===== src/rtl/byte_nibble_tx_pkg.sv =====
// Shared types and control-bit positions for the byte-to-nibble transmitter.
package byte_nibble_tx_pkg;

   typedef enum logic [1:0] {
      IDLE   = 2'd0,
      FIRST  = 2'd1,
      SECOND = 2'd2
   } state_t;

   // Bit positions within the per-byte ctrl field
   localparam int CTRL_HI_FIRST  = 0;
   localparam int CTRL_DROP_ZERO = 1;

endpackage


===== src/rtl/byte_nibble_tx_fifo.sv =====
// Small synchronous FIFO with full/empty flags; a push at full is refused even
// when a pop happens in the same cycle.
module byte_nibble_tx_fifo #(
   parameter int W     = 10,
   parameter int DEPTH = 2
) (
   input  logic         clk,
   input  logic         rst,
   input  logic         push,
   input  logic [W-1:0] din,
   input  logic         pop,
   output logic [W-1:0] dout,
   output logic         full,
   output logic         empty
);

   localparam int AW = $clog2(DEPTH);
   localparam logic [AW:0] FULL_CNT = (AW+1)'(DEPTH);

   logic [W-1:0]  mem [DEPTH];
   logic [AW-1:0] wr_ptr;
   logic [AW-1:0] rd_ptr;
   logic [AW:0]   count;
   logic          push_ok;
   logic          pop_ok;

   assign full    = (count == FULL_CNT);
   assign empty   = (count == '0);
   assign push_ok = push && !full;
   assign pop_ok  = pop && !empty;
   assign dout    = mem[rd_ptr];

   // Pointer and occupancy update; depth is a power of two so pointers wrap naturally
   always_ff @(posedge clk) begin
      if (rst) begin
         wr_ptr <= '0;
         rd_ptr <= '0;
         count  <= '0;
      end else begin
         if (push_ok) begin
            mem[wr_ptr] <= din;
            wr_ptr      <= wr_ptr + 1'b1;
         end
         if (pop_ok) begin
            rd_ptr <= rd_ptr + 1'b1;
         end
         case ({push_ok, pop_ok})
            2'b10:   count <= count + 1'b1;
            2'b01:   count <= count - 1'b1;
            default: count <= count;
         endcase
      end
   end

endmodule


===== src/rtl/byte_nibble_tx.sv =====
// Byte-to-nibble transmitter: buffers bytes in a FIFO and emits each as one
// or two nibbles on a valid/ready link, counting completed bytes.
module byte_nibble_tx
   import byte_nibble_tx_pkg::*;
#(
   parameter int DATA_W     = 8,
   parameter int NIB_W      = 4,
   parameter int FIFO_DEPTH = 2
) (
   input  logic              clk,
   input  logic              rst,
   input  logic [DATA_W-1:0] data_in,
   input  logic [3:0]        ctrl,
   input  logic              in_valid,
   output logic              in_ready,
   output logic [NIB_W-1:0]  nib_out,
   output logic              nib_valid,
   input  logic              nib_ready,
   output logic              nib_last,
   output logic              busy,
   output logic [7:0]        byte_count
);

   localparam int EW = DATA_W + 2;

   state_t          state;
   logic [EW-1:0]   hold;
   logic [EW-1:0]   fifo_dout;
   logic            fifo_full;
   logic            fifo_empty;
   logic            push;
   logic            pop;
   logic            xfer;
   logic            byte_done;
   logic            unused_ctrl;

   // Entry layout is {ctrl[1:0], data}
   function automatic logic [NIB_W-1:0] first_nib(input logic [EW-1:0] e);
      return e[DATA_W+CTRL_HI_FIRST] ? e[DATA_W-1:NIB_W] : e[NIB_W-1:0];
   endfunction

   function automatic logic [NIB_W-1:0] second_nib(input logic [EW-1:0] e);
      return e[DATA_W+CTRL_HI_FIRST] ? e[NIB_W-1:0] : e[DATA_W-1:NIB_W];
   endfunction

   function automatic logic drops_second(input logic [EW-1:0] e);
      return e[DATA_W+CTRL_DROP_ZERO] && (second_nib(e) == '0);
   endfunction

   assign unused_ctrl = ^ctrl[3:2];
   assign in_ready    = !fifo_full && !rst;
   assign push        = in_valid && in_ready;
   assign xfer        = nib_valid && nib_ready;
   assign byte_done   = xfer && ((state == SECOND) || ((state == FIRST) && drops_second(hold)));
   assign pop         = !fifo_empty && ((state == IDLE) || byte_done);
   assign busy        = (state != IDLE) || !fifo_empty;

   byte_nibble_tx_fifo #(
      .W     (EW),
      .DEPTH (FIFO_DEPTH)
   ) u_fifo (
      .clk   (clk),
      .rst   (rst),
      .push  (push),
      .din   ({ctrl[1:0], data_in}),
      .pop   (pop),
      .dout  (fifo_dout),
      .full  (fifo_full),
      .empty (fifo_empty)
   );

   // FSM with registered nibble outputs; a pop on byte completion reloads with no bubble
   always_ff @(posedge clk) begin
      if (rst) begin
         state      <= IDLE;
         hold       <= '0;
         nib_out    <= '0;
         nib_valid  <= 1'b0;
         nib_last   <= 1'b0;
         byte_count <= 8'd0;
      end else begin
         if (byte_done) begin
            byte_count <= byte_count + 8'd1;
         end
         if (pop) begin
            state     <= FIRST;
            hold      <= fifo_dout;
            nib_out   <= first_nib(fifo_dout);
            nib_valid <= 1'b1;
            nib_last  <= drops_second(fifo_dout);
         end else if (byte_done) begin
            state     <= IDLE;
            nib_valid <= 1'b0;
            nib_last  <= 1'b0;
         end else if ((state == FIRST) && xfer) begin
            state    <= SECOND;
            nib_out  <= second_nib(hold);
            nib_last <= 1'b1;
         end else begin
            state <= state;
         end
      end
   end

endmodule


===== config.mk =====
export PLATFORM = ihp-sg13g2
export DESIGN_NAME = byte_nibble_tx
export DESIGN_NICKNAME = d
export VERILOG_FILES = /design/src/rtl/byte_nibble_tx_pkg.sv /design/src/rtl/byte_nibble_tx_fifo.sv /design/src/rtl/byte_nibble_tx.sv
export SDC_FILE = /design/constraint.sdc
export NUM_CORES = 1
export LEC_CHECK = 0
export ABC_AREA = 1
export BUFFER_PORTS_ARGS = -buffer_cell sg13g2_buf_2
export CORE_UTILIZATION = 35
export DETAILED_ROUTE_END_ITERATION = 12
export SYNTH_ARGS = -nofsm -noshare
export SYNTH_HDL_FRONTEND = slang
export SYNTH_SLANG_ARGS = --single-unit

===== constraint.sdc =====
create_clock -name clk -period 1.3 [get_ports clk]
set_input_delay 0.195 -clock clk [delete_from_list [all_inputs] [get_ports clk]]
set_output_delay 0.195 -clock clk [all_outputs]
set_load 0.01 [all_outputs]

==> impl_metrics.yaml, run 1 <==
clock_network:
  cts_sinks: 51
  cts_tree: "done"
  clkSlewWorstSetupHoldPaths_ps: 50
  postCtsHoldBufs: 0
  cts_max_path_buffers: 2
  clock-root-buffer: "buf_4"
  clk_latency_ps: 230
  htreeDepth: 3
  cts_buffers: 9
global_route:
  grt_pass1_wl_mm: 12.31
  globalRouteOverflowTotal: 0
  grt_max_degree: 9
  antenna_found_initial: 0
  gr-usage-all-layers_pct: 4.769
  grt_pass1_vias: 2198
synth:
  muxShareOfSynthArea_pct: 0.7871
  synth.area.top_cells: "dfrbpq_1 (54%), a21oi_1 (7.5%), nand2_1 (7.4%)"
  syn-cell-area_um2: 4610
  synth_comb_area_leader: "simple AND/OR/NAND/NOR gates"
  post-synth-top-area-cell: "dfrbpq_1"
  synth_top_area_share_pct: 54.19
  syn_inst: 309
  yosys_warnings: 1
  synth_compound_area_share_pct: 13.18
  synth_cell_types: 25
  synthXorXnorAreaFrac_pct: 0.9445
  ys_seq_elements: 51
  avgSynthCellArea_um2: 14.92
  synth-seq-area-share_pct: 54.19
  synth_simple_gate_area_share_pct: 23.61
pwr:
  finalPower_mw: 5.543
  power_density_nw_per_um2: 961.9
  p_leak_nw: 439.5
  vdd_ir_drop_max_mv: 14.14
place:
  port_buffers: 29
  dpl-instance-area_um2: 5432
  hpwl_mm: 5.706
  dp_slack_ps: -14.32
  dpl.cell_count: 414
  gp_congestion: 0.4676
critical_path:
  r2r-start: "hold[8]"
  timing.reg2reg.setup_slack_ps: 50
  end_kind: "register"
  cp_max_fo: 6
  r2r_end: "u_fifo.count[1]"
  critPathArrivalTime_ps: 1360
  ff2ff_path_depth: 13
  worstPathRequired_ps: 1410
  crit_start: "hold[8]"
  worst-setup-path-type: "register to register"
  start_kind: "register"
detailed_routing:
  wire_per_inst_um: 16.82
  routed-via-count: 2126
  drcViolationCount: 0
  routed_via_density: 4.887
  wirelength_mm: 7.316
  dr_wl_metal4_um: 45
  dr.first_iter.drc_count: 73
  drt-pass1-iter-count: 4
  ant_nets: 0
  wl_metal3_mm: 3.364
  wl_metal2_mm: 3.899
floorplanning:
  initial_core_util_pct: 36.82
  fp-row-count: 29
  die_h_um: 149.8
  die_area_um2: 22430
  die_w_um: 149.8
  fp.coreArea_um2: 12520
  io-pin-count: 32
  num_tap_cells: 0
sta:
  fin_ws_ps: 51.08
  slew_headroom_pct: 91.62
  worst_pin_slew_ps: 210.1
  fmax_mhz: 800.7
  period_minus_slack_ps: 1249
  final.setup.tns_ps: 0
  hold_violations: 0
  finalClockSkew_ps: 5.194
  rsz0062_at_grt: "true"
  setup_viol: 0
  period_share_pct: 96.07
  finalMaxSlewViolations: 0
  whs_ps: 145.8
  fanout_violations: 0
layout:
  design_area_um2: 5763
  multi_input_area_um2: 1823
  antenna_cells: 0
  fin_cells: 435
  seqCellArea_um2: 2502
  area_growth_pct: 24.99
  nFillCells: 795
  drive_gt1_share_pct: 17.01
  fin_util_pct: 46.02
  final_net_count: 448
hold_path:
  min_to: "u_fifo.mem[1][6]"
  worst_hold_path.num_cells: 3
  hp-class: "input port to register"
  holdCritStartpoint: "data_in[6]"
run_status:
  status: "finished clean"
run:
  cap_violations: 0
==> timing repair <==
action	4_1_cts	5_1_grt
hold endpoints to repair	0	0
pin swaps	0	6
setup buffers	0	7
gates resized for setup	1	24
setup endpoints to repair	8	27
==> worst max-delay path by stage <==
stage	to	slack, ps	depth (start not counted)
floorplan	hold[8]	80	13
global placement	u_fifo.count[0]	-4	13
detailed placement	u_fifo.count[0]	-10	13
CTS	u_fifo.count[0]	20	13
global route	u_fifo.count[0]	-50	13
finish	u_fifo.count[1]	50	13
==> cells in the mapped netlist, drive strengths merged <==
| master | instances |
|---|---|
| a21oi | 38 |
| and2 | 1 |
| and3 | 1 |
| buf | 12 |
| dfrbpq | 51 |
| inv | 37 |
| mux2 | 2 |
| nand2 | 52 |
| nand2b | 16 |
| nand3 | 12 |
| nor2 | 41 |
| nor2b | 3 |
| nor3 | 8 |
| nor4 | 1 |
| o21ai | 29 |
| or2 | 1 |
| tiehi | 1 |
| xnor2 | 1 |
| xor2 | 2 |
==> sequential cells by signal, indices dropped and copies added, names as in the netlist, named ones only <==
signal,count
nib_valid,1
u_fifo.rd_ptr,1
u_fifo.wr_ptr,1
nib_last,1
u_fifo.mem,20
nib_out,4
state,2
u_fifo.count,2
hold,10
byte_count,8
==> cell usage in the layout (no fill, tap or decap), types with 11 or more instances in the layout <==
| cell | n |
|---|---|
| a21oi_1 | 38 |
| buf_1 | 30 |
| buf_2 | 37 |
| buf_4 | 11 |
| dfrbpq_1 | 49 |
| inv_1 | 40 |
| nand2_1 | 41 |
| nand2_2 | 11 |
| nand2b_1 | 16 |
| nand3_1 | 12 |
| nor2_1 | 36 |
| o21ai_1 | 29 |
| tiehi | 51 |
==> layer usage <==
| layer | global-route usage [%] | vias up | share of wire (%) |
|---|---|---|---|
| Metal1 | - | 1224 | - |
| Metal2 | 11.06 | 871 | 53 |
| Metal3 | 8.287 | 27 | 46 |
| Metal4 | 0 | 4 | 0.62 |
| Metal5 | 0 | - | 0.096 |
==> cells by family (layout without fill, tap and decap cells) <==
group                     Yosys count  after routing
AOI/OAI and AO/OA                  67             67
other                               1             51
DFF                                51             51
and+or+nand+nor                   136            136
xor gates and xnor gates            3              3
buffers and inverters              49            125
muxes                               2              2
==> critical path: stages (launching register included) <==
cell and delay (ps):
dfrbpq_2 230, inv_4 50, nand2_2 30, nand2_2 50, nor2_2 50, nand3_1 100, nand2_1 70, nand2_2 60
nand2_2 40, buf_2 80, nand3_1 140, buf_1 120, nand3_1 50, a21oi_1 60
==> where the power goes <==
part	internal, mW	switching, mW
Clock	0.267	0.343
Combinational	0.872	0.937
Sequential	2.90	0.220
==> final cells by class <==
type / instances / area share (%)
Timing Repair Buffer: 74 / 12.15
Sequential cell: 51 / 43.42
Multi-Input combinational cell: 208 / 31.64
Clock inverter: 5 / 0.4723
Inverter: 37 / 3.621
Tie cell: 51 / 6.423
Clock buffer: 9 / 2.267
Power figures use the tool's default switching activity.
==> run 2, diff against run 1 <==
Settings changed: SYNTH_HIERARCHICAL set to 1.
==> run 2 against run 1 <==
  * Register-to-register slack worse by 30 ps
  * Largest power group unchanged
  * Non-clock buffer count decreased by 9
  * Synthesized cell count is 1.6% higher
  * Critical endpoint is now nib_out[1]
  * Flip-flop and latch count is the same
  * Wire length grew 11%
  * First-iteration DRC count increased by 36%
  * Critical path type unchanged
  * Via count increased by 2.8%
  * Global-route usage up 0.16 points
  * Setup slack got worse by 30 ps
==> impl_metrics.yaml, run 2 <==
floorplanning:
  io-pin-count: 32
  fp-row-count: 30
  initial_core_util_pct: 36.18
  die_w_um: 151.7
  die_area_um2: 23010
  num_tap_cells: 0
  die_h_um: 151.7
  fp.coreArea_um2: 13170
detailed_routing:
  wirelength_mm: 8.092
  wire_per_inst_um: 18.77
  ant_nets: 0
  dr.first_iter.drc_count: 99
  drcViolationCount: 0
  routed-via-count: 2186
  drt-pass1-iter-count: 4
  routed_via_density: 5.072
place:
  dp_slack_ps: 1.047
  gp_congestion: 0.4733
  hpwl_mm: 6.268
  port_buffers: 29
clock_network:
  cts_tree: "done"
  cts_buffers: 9
  clock-root-buffer: "buf_4"
  htreeDepth: 3
  clkSlewWorstSetupHoldPaths_ps: 50
  cts_max_path_buffers: 2
  postCtsHoldBufs: 0
  cts_sinks: 51
  clk_latency_ps: 230
critical_path:
  path_delay_family: "simple AND/OR/NAND/NOR gates"
  slowest_delay_ps: 240
  timing.reg2reg.setup_slack_ps: 20
  start_kind: "register"
  cp_max_fo: 8
  cpMostUsedCell: "nand2_2"
  path_buf_inv: 3
  critPathArrivalTime_ps: 1390
  end_kind: "register"
  slowest_stage: "dfrbpq_2"
  worst-setup-path-type: "register to register"
  worstPathRequired_ps: 1410
  cp_cell_sequence: "inv_4 > nand2_2 > nand2_2 > nor2_2 > nand3_1 > nand2_1 > nand2_2 > nand2_2 > nand2_2 > buf_8 > buf_8 > nand2_1 > nand2_1 > a21oi_1"
sta:
  period_minus_slack_ps: 1279
  hold_violations: 0
  slew_headroom_pct: 92.81
  fanout_violations: 0
  fmax_mhz: 781.6
  rsz0062_at_grt: "true"
  setup_viol: 0
  finalClockSkew_ps: 3.244
  worst_pin_slew_ps: 180.4
  fin_ws_ps: 20.58
  period_share_pct: 98.42
  finalMaxSlewViolations: 0
synth:
  synth.top_cells.by_count: "nand2_1 (88), dfrbpq_1 (51), nand3_1 (31), a21oi_1 (29), inv_1 (23)"
  avgSynthCellArea_um2: 15.18
  syn_inst: 314
  synth-seq-area-share_pct: 52.42
  post-synth-top-area-cell: "dfrbpq_1"
  synth_ff_type: "dfrbpq_1"
  ys_seq_elements: 51
  syn-cell-area_um2: 4766
  yosys_warnings: 4
  synth_top_area_share_pct: 52.42
  synth.area.top_cells: "dfrbpq_1 (52%), nand2_1 (13%), nand3_1 (5.9%)"
  synth_cell_types: 27
  synth_most_common_cell: "nand2_1"
layout:
  largest_reg_flops: 20
  antenna_cells: 0
  drive_gt1_share_pct: 16.71
  reg_top3: "u_fifo/mem x20, hold x10, byte_count x8"
  final_net_count: 444
  area_growth_pct: 21.66
  mostFrequentLayoutCells: "nand2_1 (83), tiehi (51), dfrbpq_1 (50)"
  layout_commonest_cell: "nand2_1"
  regMostFlops: "u_fifo/mem"
global_route:
  grt_pass1_wl_mm: 13.28
  grt_pass1_vias: 2327
  gr-usage-all-layers_pct: 4.928
  antenna_found_initial: 0
  globalRouteOverflowTotal: 0
  grt_max_degree: 9
pwr:
  power_density_nw_per_um2: 692.0
  finalPower_mw: 4.013
  vdd_ir_drop_max_mv: 7.255
  p_leak_nw: 479.4
run_status:
  status: "finished clean"
hold_path:
  hp-class: "input port to register"
run:
  cap_violations: 0
[run 2: cell types whose count changed after synthesis, sizes merged, moves of 8 or more]
cell    before  now
inv         37   27
mux2         2   10
nand2       52   92
nand2b      16    2
nand3       12   31
nor2        41   20
o21ai       29   15
[run 2: cell families after synthesis]
logic type | synth area share (%)
AOI/OAI and AO/OA | 9.211
xor gates and xnor gates | 0.6091
buffers and inverters | 6.205
DFF | 52.42
muxes | 3.807
other | 0.3045
and+or+nand+nor | 27.45
[run 2: routing by layer]
metal / part of all wire [%] / up-vias / routed length, um / global-route usage (%)
Metal3: 44 / 14 / 3531 / 7.912
Metal2: 56 / 929 / 4512 / 12.32
Metal5: 0 / - / 0 / 0
Metal1: - / 1243 / - / -
Metal4: 0.61 / 0 / 49 / 0
[run 2: repair_timing]
item,4_1_cts,5_1_grt
endpoints found under the setup margin,4,24
pin swaps,1,5
gates cloned,0,0
setup buffers,0,6
resized for setup,2,17
[run 2: layout make-up]
cell class              count  area [um^2]
fillers                   834         7374
flip-flops and latches     51         2500
multi-input cells         223         1998
repair buffers             65        606.0
tie cells                  51        370.1
inverters                  27        166.9
clock buffers               9        130.6
clock inverters             5        27.22
[run 2: where the power goes]
| group | internal [mW] | total, mW | switching (mW) |
|---|---|---|---|
| sequential | 2.51 | 2.61 | 0.107 |
| combinational | 0.364 | 0.785 | 0.421 |
| clock | 0.267 | 0.616 | 0.349 |
| total | 3.14 | 4.01 | 0.877 |
[run 2: worst reg2reg max path, stage delays in order, from the launching register on]
cell	delay, ps
dfrbpq_2	240
inv_4	50
nand2_2	40
nand2_2	70
nor2_2	50
nand3_1	100
nand2_1	60
nand2_2	60
nand2_2	40
nand2_2	80
buf_8	110
buf_8	80
nand2_1	30
nand2_1	60
a21oi_1	80
[run 2: final timing paths]
| kind | startpoint | endpoint | cells past startpoint |
|---|---|---|---|
| worst max-delay path | hold[8] | nib_out[1] | 14 |
| worst min-delay path | ctrl[0] | u_fifo/mem[0][8] | 3 |
| worst min register to register | hold[0] | hold[0] | 2 |
| worst max register to register | hold[8] | nib_out[1] | 14 |
[run 2: through the flow]
stage / area (um^2) / cells / hold slack [ps] / utilization (%) / TNS, ps
CTS: 5674 / 425 / 123.7 / 43.07 / 0
floorplan: 5124 / 363 / 253.7 / - / 0
global placement: 5510 / 411 / 275.3 / 41.83 / 0
global route: 5799 / 431 / 117.3 / 44.02 / -147.3
finish: 5799 / 431 / 132.3 / 44.02 / 0
detailed placement: 5510 / 411 / 278.9 / 41.83 / 0
==> run 3, diff against run 2 <==
Settings changed: CORE_ASPECT_RATIO set to 0.7.
==> run 3 against run 2 <==
  * Critical path type unchanged
  * First-iteration DRC count down 15%
  * Clock skew is 1.1 ps lower
  * Final cell count is 0.46% lower
  * Global-route usage fell by 0.064 points
  * Sequential share of layout area fell by 0.79 points
  * Sequential power about the same
  * Design area is 1.9% higher
  * Combinational power increased by 4.2%
  * Core utilization up 0.92 points
  * Flip-flop and latch count unchanged
  * Non-clock buffer count down 2
  * Clock power up 47%
==> impl_metrics.yaml, run 3 (same netlist as run 2, synthesis figures left out) <==
clock_network:
  htreeDepth: 3
  cts_sinks: 51
  cts_max_path_buffers: 2
  postCtsHoldBufs: 0
  clock-root-buffer: "buf_8"
  cts_tree: "done"
  cts_buffers: 9
  clkSlewWorstSetupHoldPaths_ps: 30
  clk_latency_ps: 170
detailed_routing:
  wirelength_mm: 8.092
  routed-via-count: 2193
  dr.first_iter.drc_count: 84
  wire_per_inst_um: 18.86
  ant_nets: 0
  drcViolationCount: 0
  routed_via_density: 5.112
  drt-pass1-iter-count: 4
layout:
  mostFrequentLayoutCells: "nand2_1 (81), tiehi (51), dfrbpq_1 (49)"
  final_net_count: 442
  nFillCells: 821
  largest_reg_flops: 20
  reg_top3: "u_fifo/mem x20, hold x10, byte_count x8"
  drive_gt1_share_pct: 17.72
  area_growth_pct: 24.02
  layout_commonest_cell: "nand2_1"
  seqCellArea_um2: 2502
  regMostFlops: "u_fifo/mem"
  antenna_cells: 0
  multi_input_area_um2: 2010
place:
  dp_slack_ps: 28.71
  gp_congestion: 0.4698
  port_buffers: 29
  hpwl_mm: 6.402
sta:
  period_minus_slack_ps: 1218
  worst_pin_slew_ps: 178.5
  whs_ps: 193.0
  finalClockSkew_ps: 2.133
  fmax_mhz: 821.0
  finalMaxSlewViolations: 0
  period_share_pct: 93.69
  fin_ws_ps: 81.99
  fanout_violations: 0
  setup_viol: 0
  final.setup.tns_ps: 0
  hold_violations: 0
  rsz0062_at_grt: "true"
  slew_headroom_pct: 92.88
floorplanning:
  die_area_um2: 23140
  die_h_um: 132.6
  num_tap_cells: 0
  initial_core_util_pct: 36.23
  die_w_um: 174.5
  io-pin-count: 32
  fp-row-count: 25
  fp.coreArea_um2: 13150
critical_path:
  start_kind: "register"
  cp_cell_sequence: "inv_4 > nand2_2 > nand2_2 > nor2_2 > nand3_1 > nand2_1 > nand2_2 > nand2_2 > nand2_2 > buf_8 > buf_4 > nand2_1 > nand2_2 > a21oi_1"
  path_depth: 14
  slowest_delay_ps: 230
  cp_max_fo: 8
  worstPathRequired_ps: 1350
  path_delay_family: "simple AND/OR/NAND/NOR gates"
  worst-setup-path-type: "register to register"
  r2r-start: "hold[8]"
  timing.reg2reg.setup_slack_ps: 80
  end_kind: "register"
  ff2ff_path_depth: 14
  slowest_stage: "dfrbpq_2"
  path_buf_inv: 3
  critPathArrivalTime_ps: 1270
  cpMostUsedCell: "nand2_2"
  r2r_end: "nib_out[0]"
pwr:
  power_density_nw_per_um2: 736.2
  vdd_ir_drop_max_mv: 7.563
  p_leak_nw: 475.6
hold_path:
  hp-class: "input port to register"
  min_to: "u_fifo/mem[0][9]"
  worst_hold_path.num_cells: 3
  holdCritStartpoint: "ctrl[1]"
global_route:
  grt_pass1_wl_mm: 12.92
  grt_pass1_vias: 2264
  antenna_found_initial: 0
  grt_max_degree: 9
  gr-usage-all-layers_pct: 4.864
  globalRouteOverflowTotal: 0
run_status:
  status: "finished clean"
run:
  cap_violations: 0
## run 3: changes by cell type in the layout (fill, tap and decap cells not counted), moves of 2 or more
cell / change
buf_8: +8
buf_4: -7
buf_1: -3
nand2_1: -2
nand2_2: +2
## run 3: layer usage
metal	vias to the layer above	GRT usage, %	routed length (um)
Metal5	-	0	0
Metal4	0	0	27
Metal3	12	8.918	3980
Metal2	943	10.69	4084
Metal1	1238	-	-
## run 3: area by class of cell
class | count | share of cell area [%]
tie cells | 51 | 6.262
clock buffers | 9 | 3.591
inverters | 27 | 2.762
clock inverters | 5 | 0.4604
repair buffers | 63 | 10.59
flip-flops and latches | 51 | 42.33
multi-input cells | 223 | 34.01
## run 3: timing repair
item | 4_1_cts | 5_1_grt
setup buffers | 0 | 6
endpoints found under the setup margin | 0 | 39
gates resized for setup | 0 | 25
hold endpoints to repair | 0 | 0
## run 3: how the worst max path moves through the flow
stage	start	endpoint	slack, ps
final	hold[8]	nib_out[0]	80
after global routing	hold[8]	hold[7]	-30
after CTS	hold[8]	u_fifo/rd_ptr	20
after detailed placement	hold[8]	u_fifo/rd_ptr	30
after global placement	register	nib_last	40
after floorplan	hold[8]	register	20
## run 3: power by group
group	switching [mW]	total (mW)	internal (mW)
Sequential	0.110	2.63	2.52
Clock	0.386	0.907	0.521
Combinational	0.431	0.818	0.387
## run 3: tightest hold or removal path: cells and delay by family
kind | cells | cell delay (ps)
buf+inv | 1 | 60
simple gates | 2 | 80
## run 3: per-stage QoR
step	util, %	instance area (um^2)	cells	power, mW
after floorplan	-	5124	363	3.122
after global placement	41.78	5496	409	3.333
after detailed placement	41.78	5496	409	3.359
after CTS	43.60	5735	423	4.279
after global routing	44.94	5911	429	4.559
final	44.94	5911	429	4.352
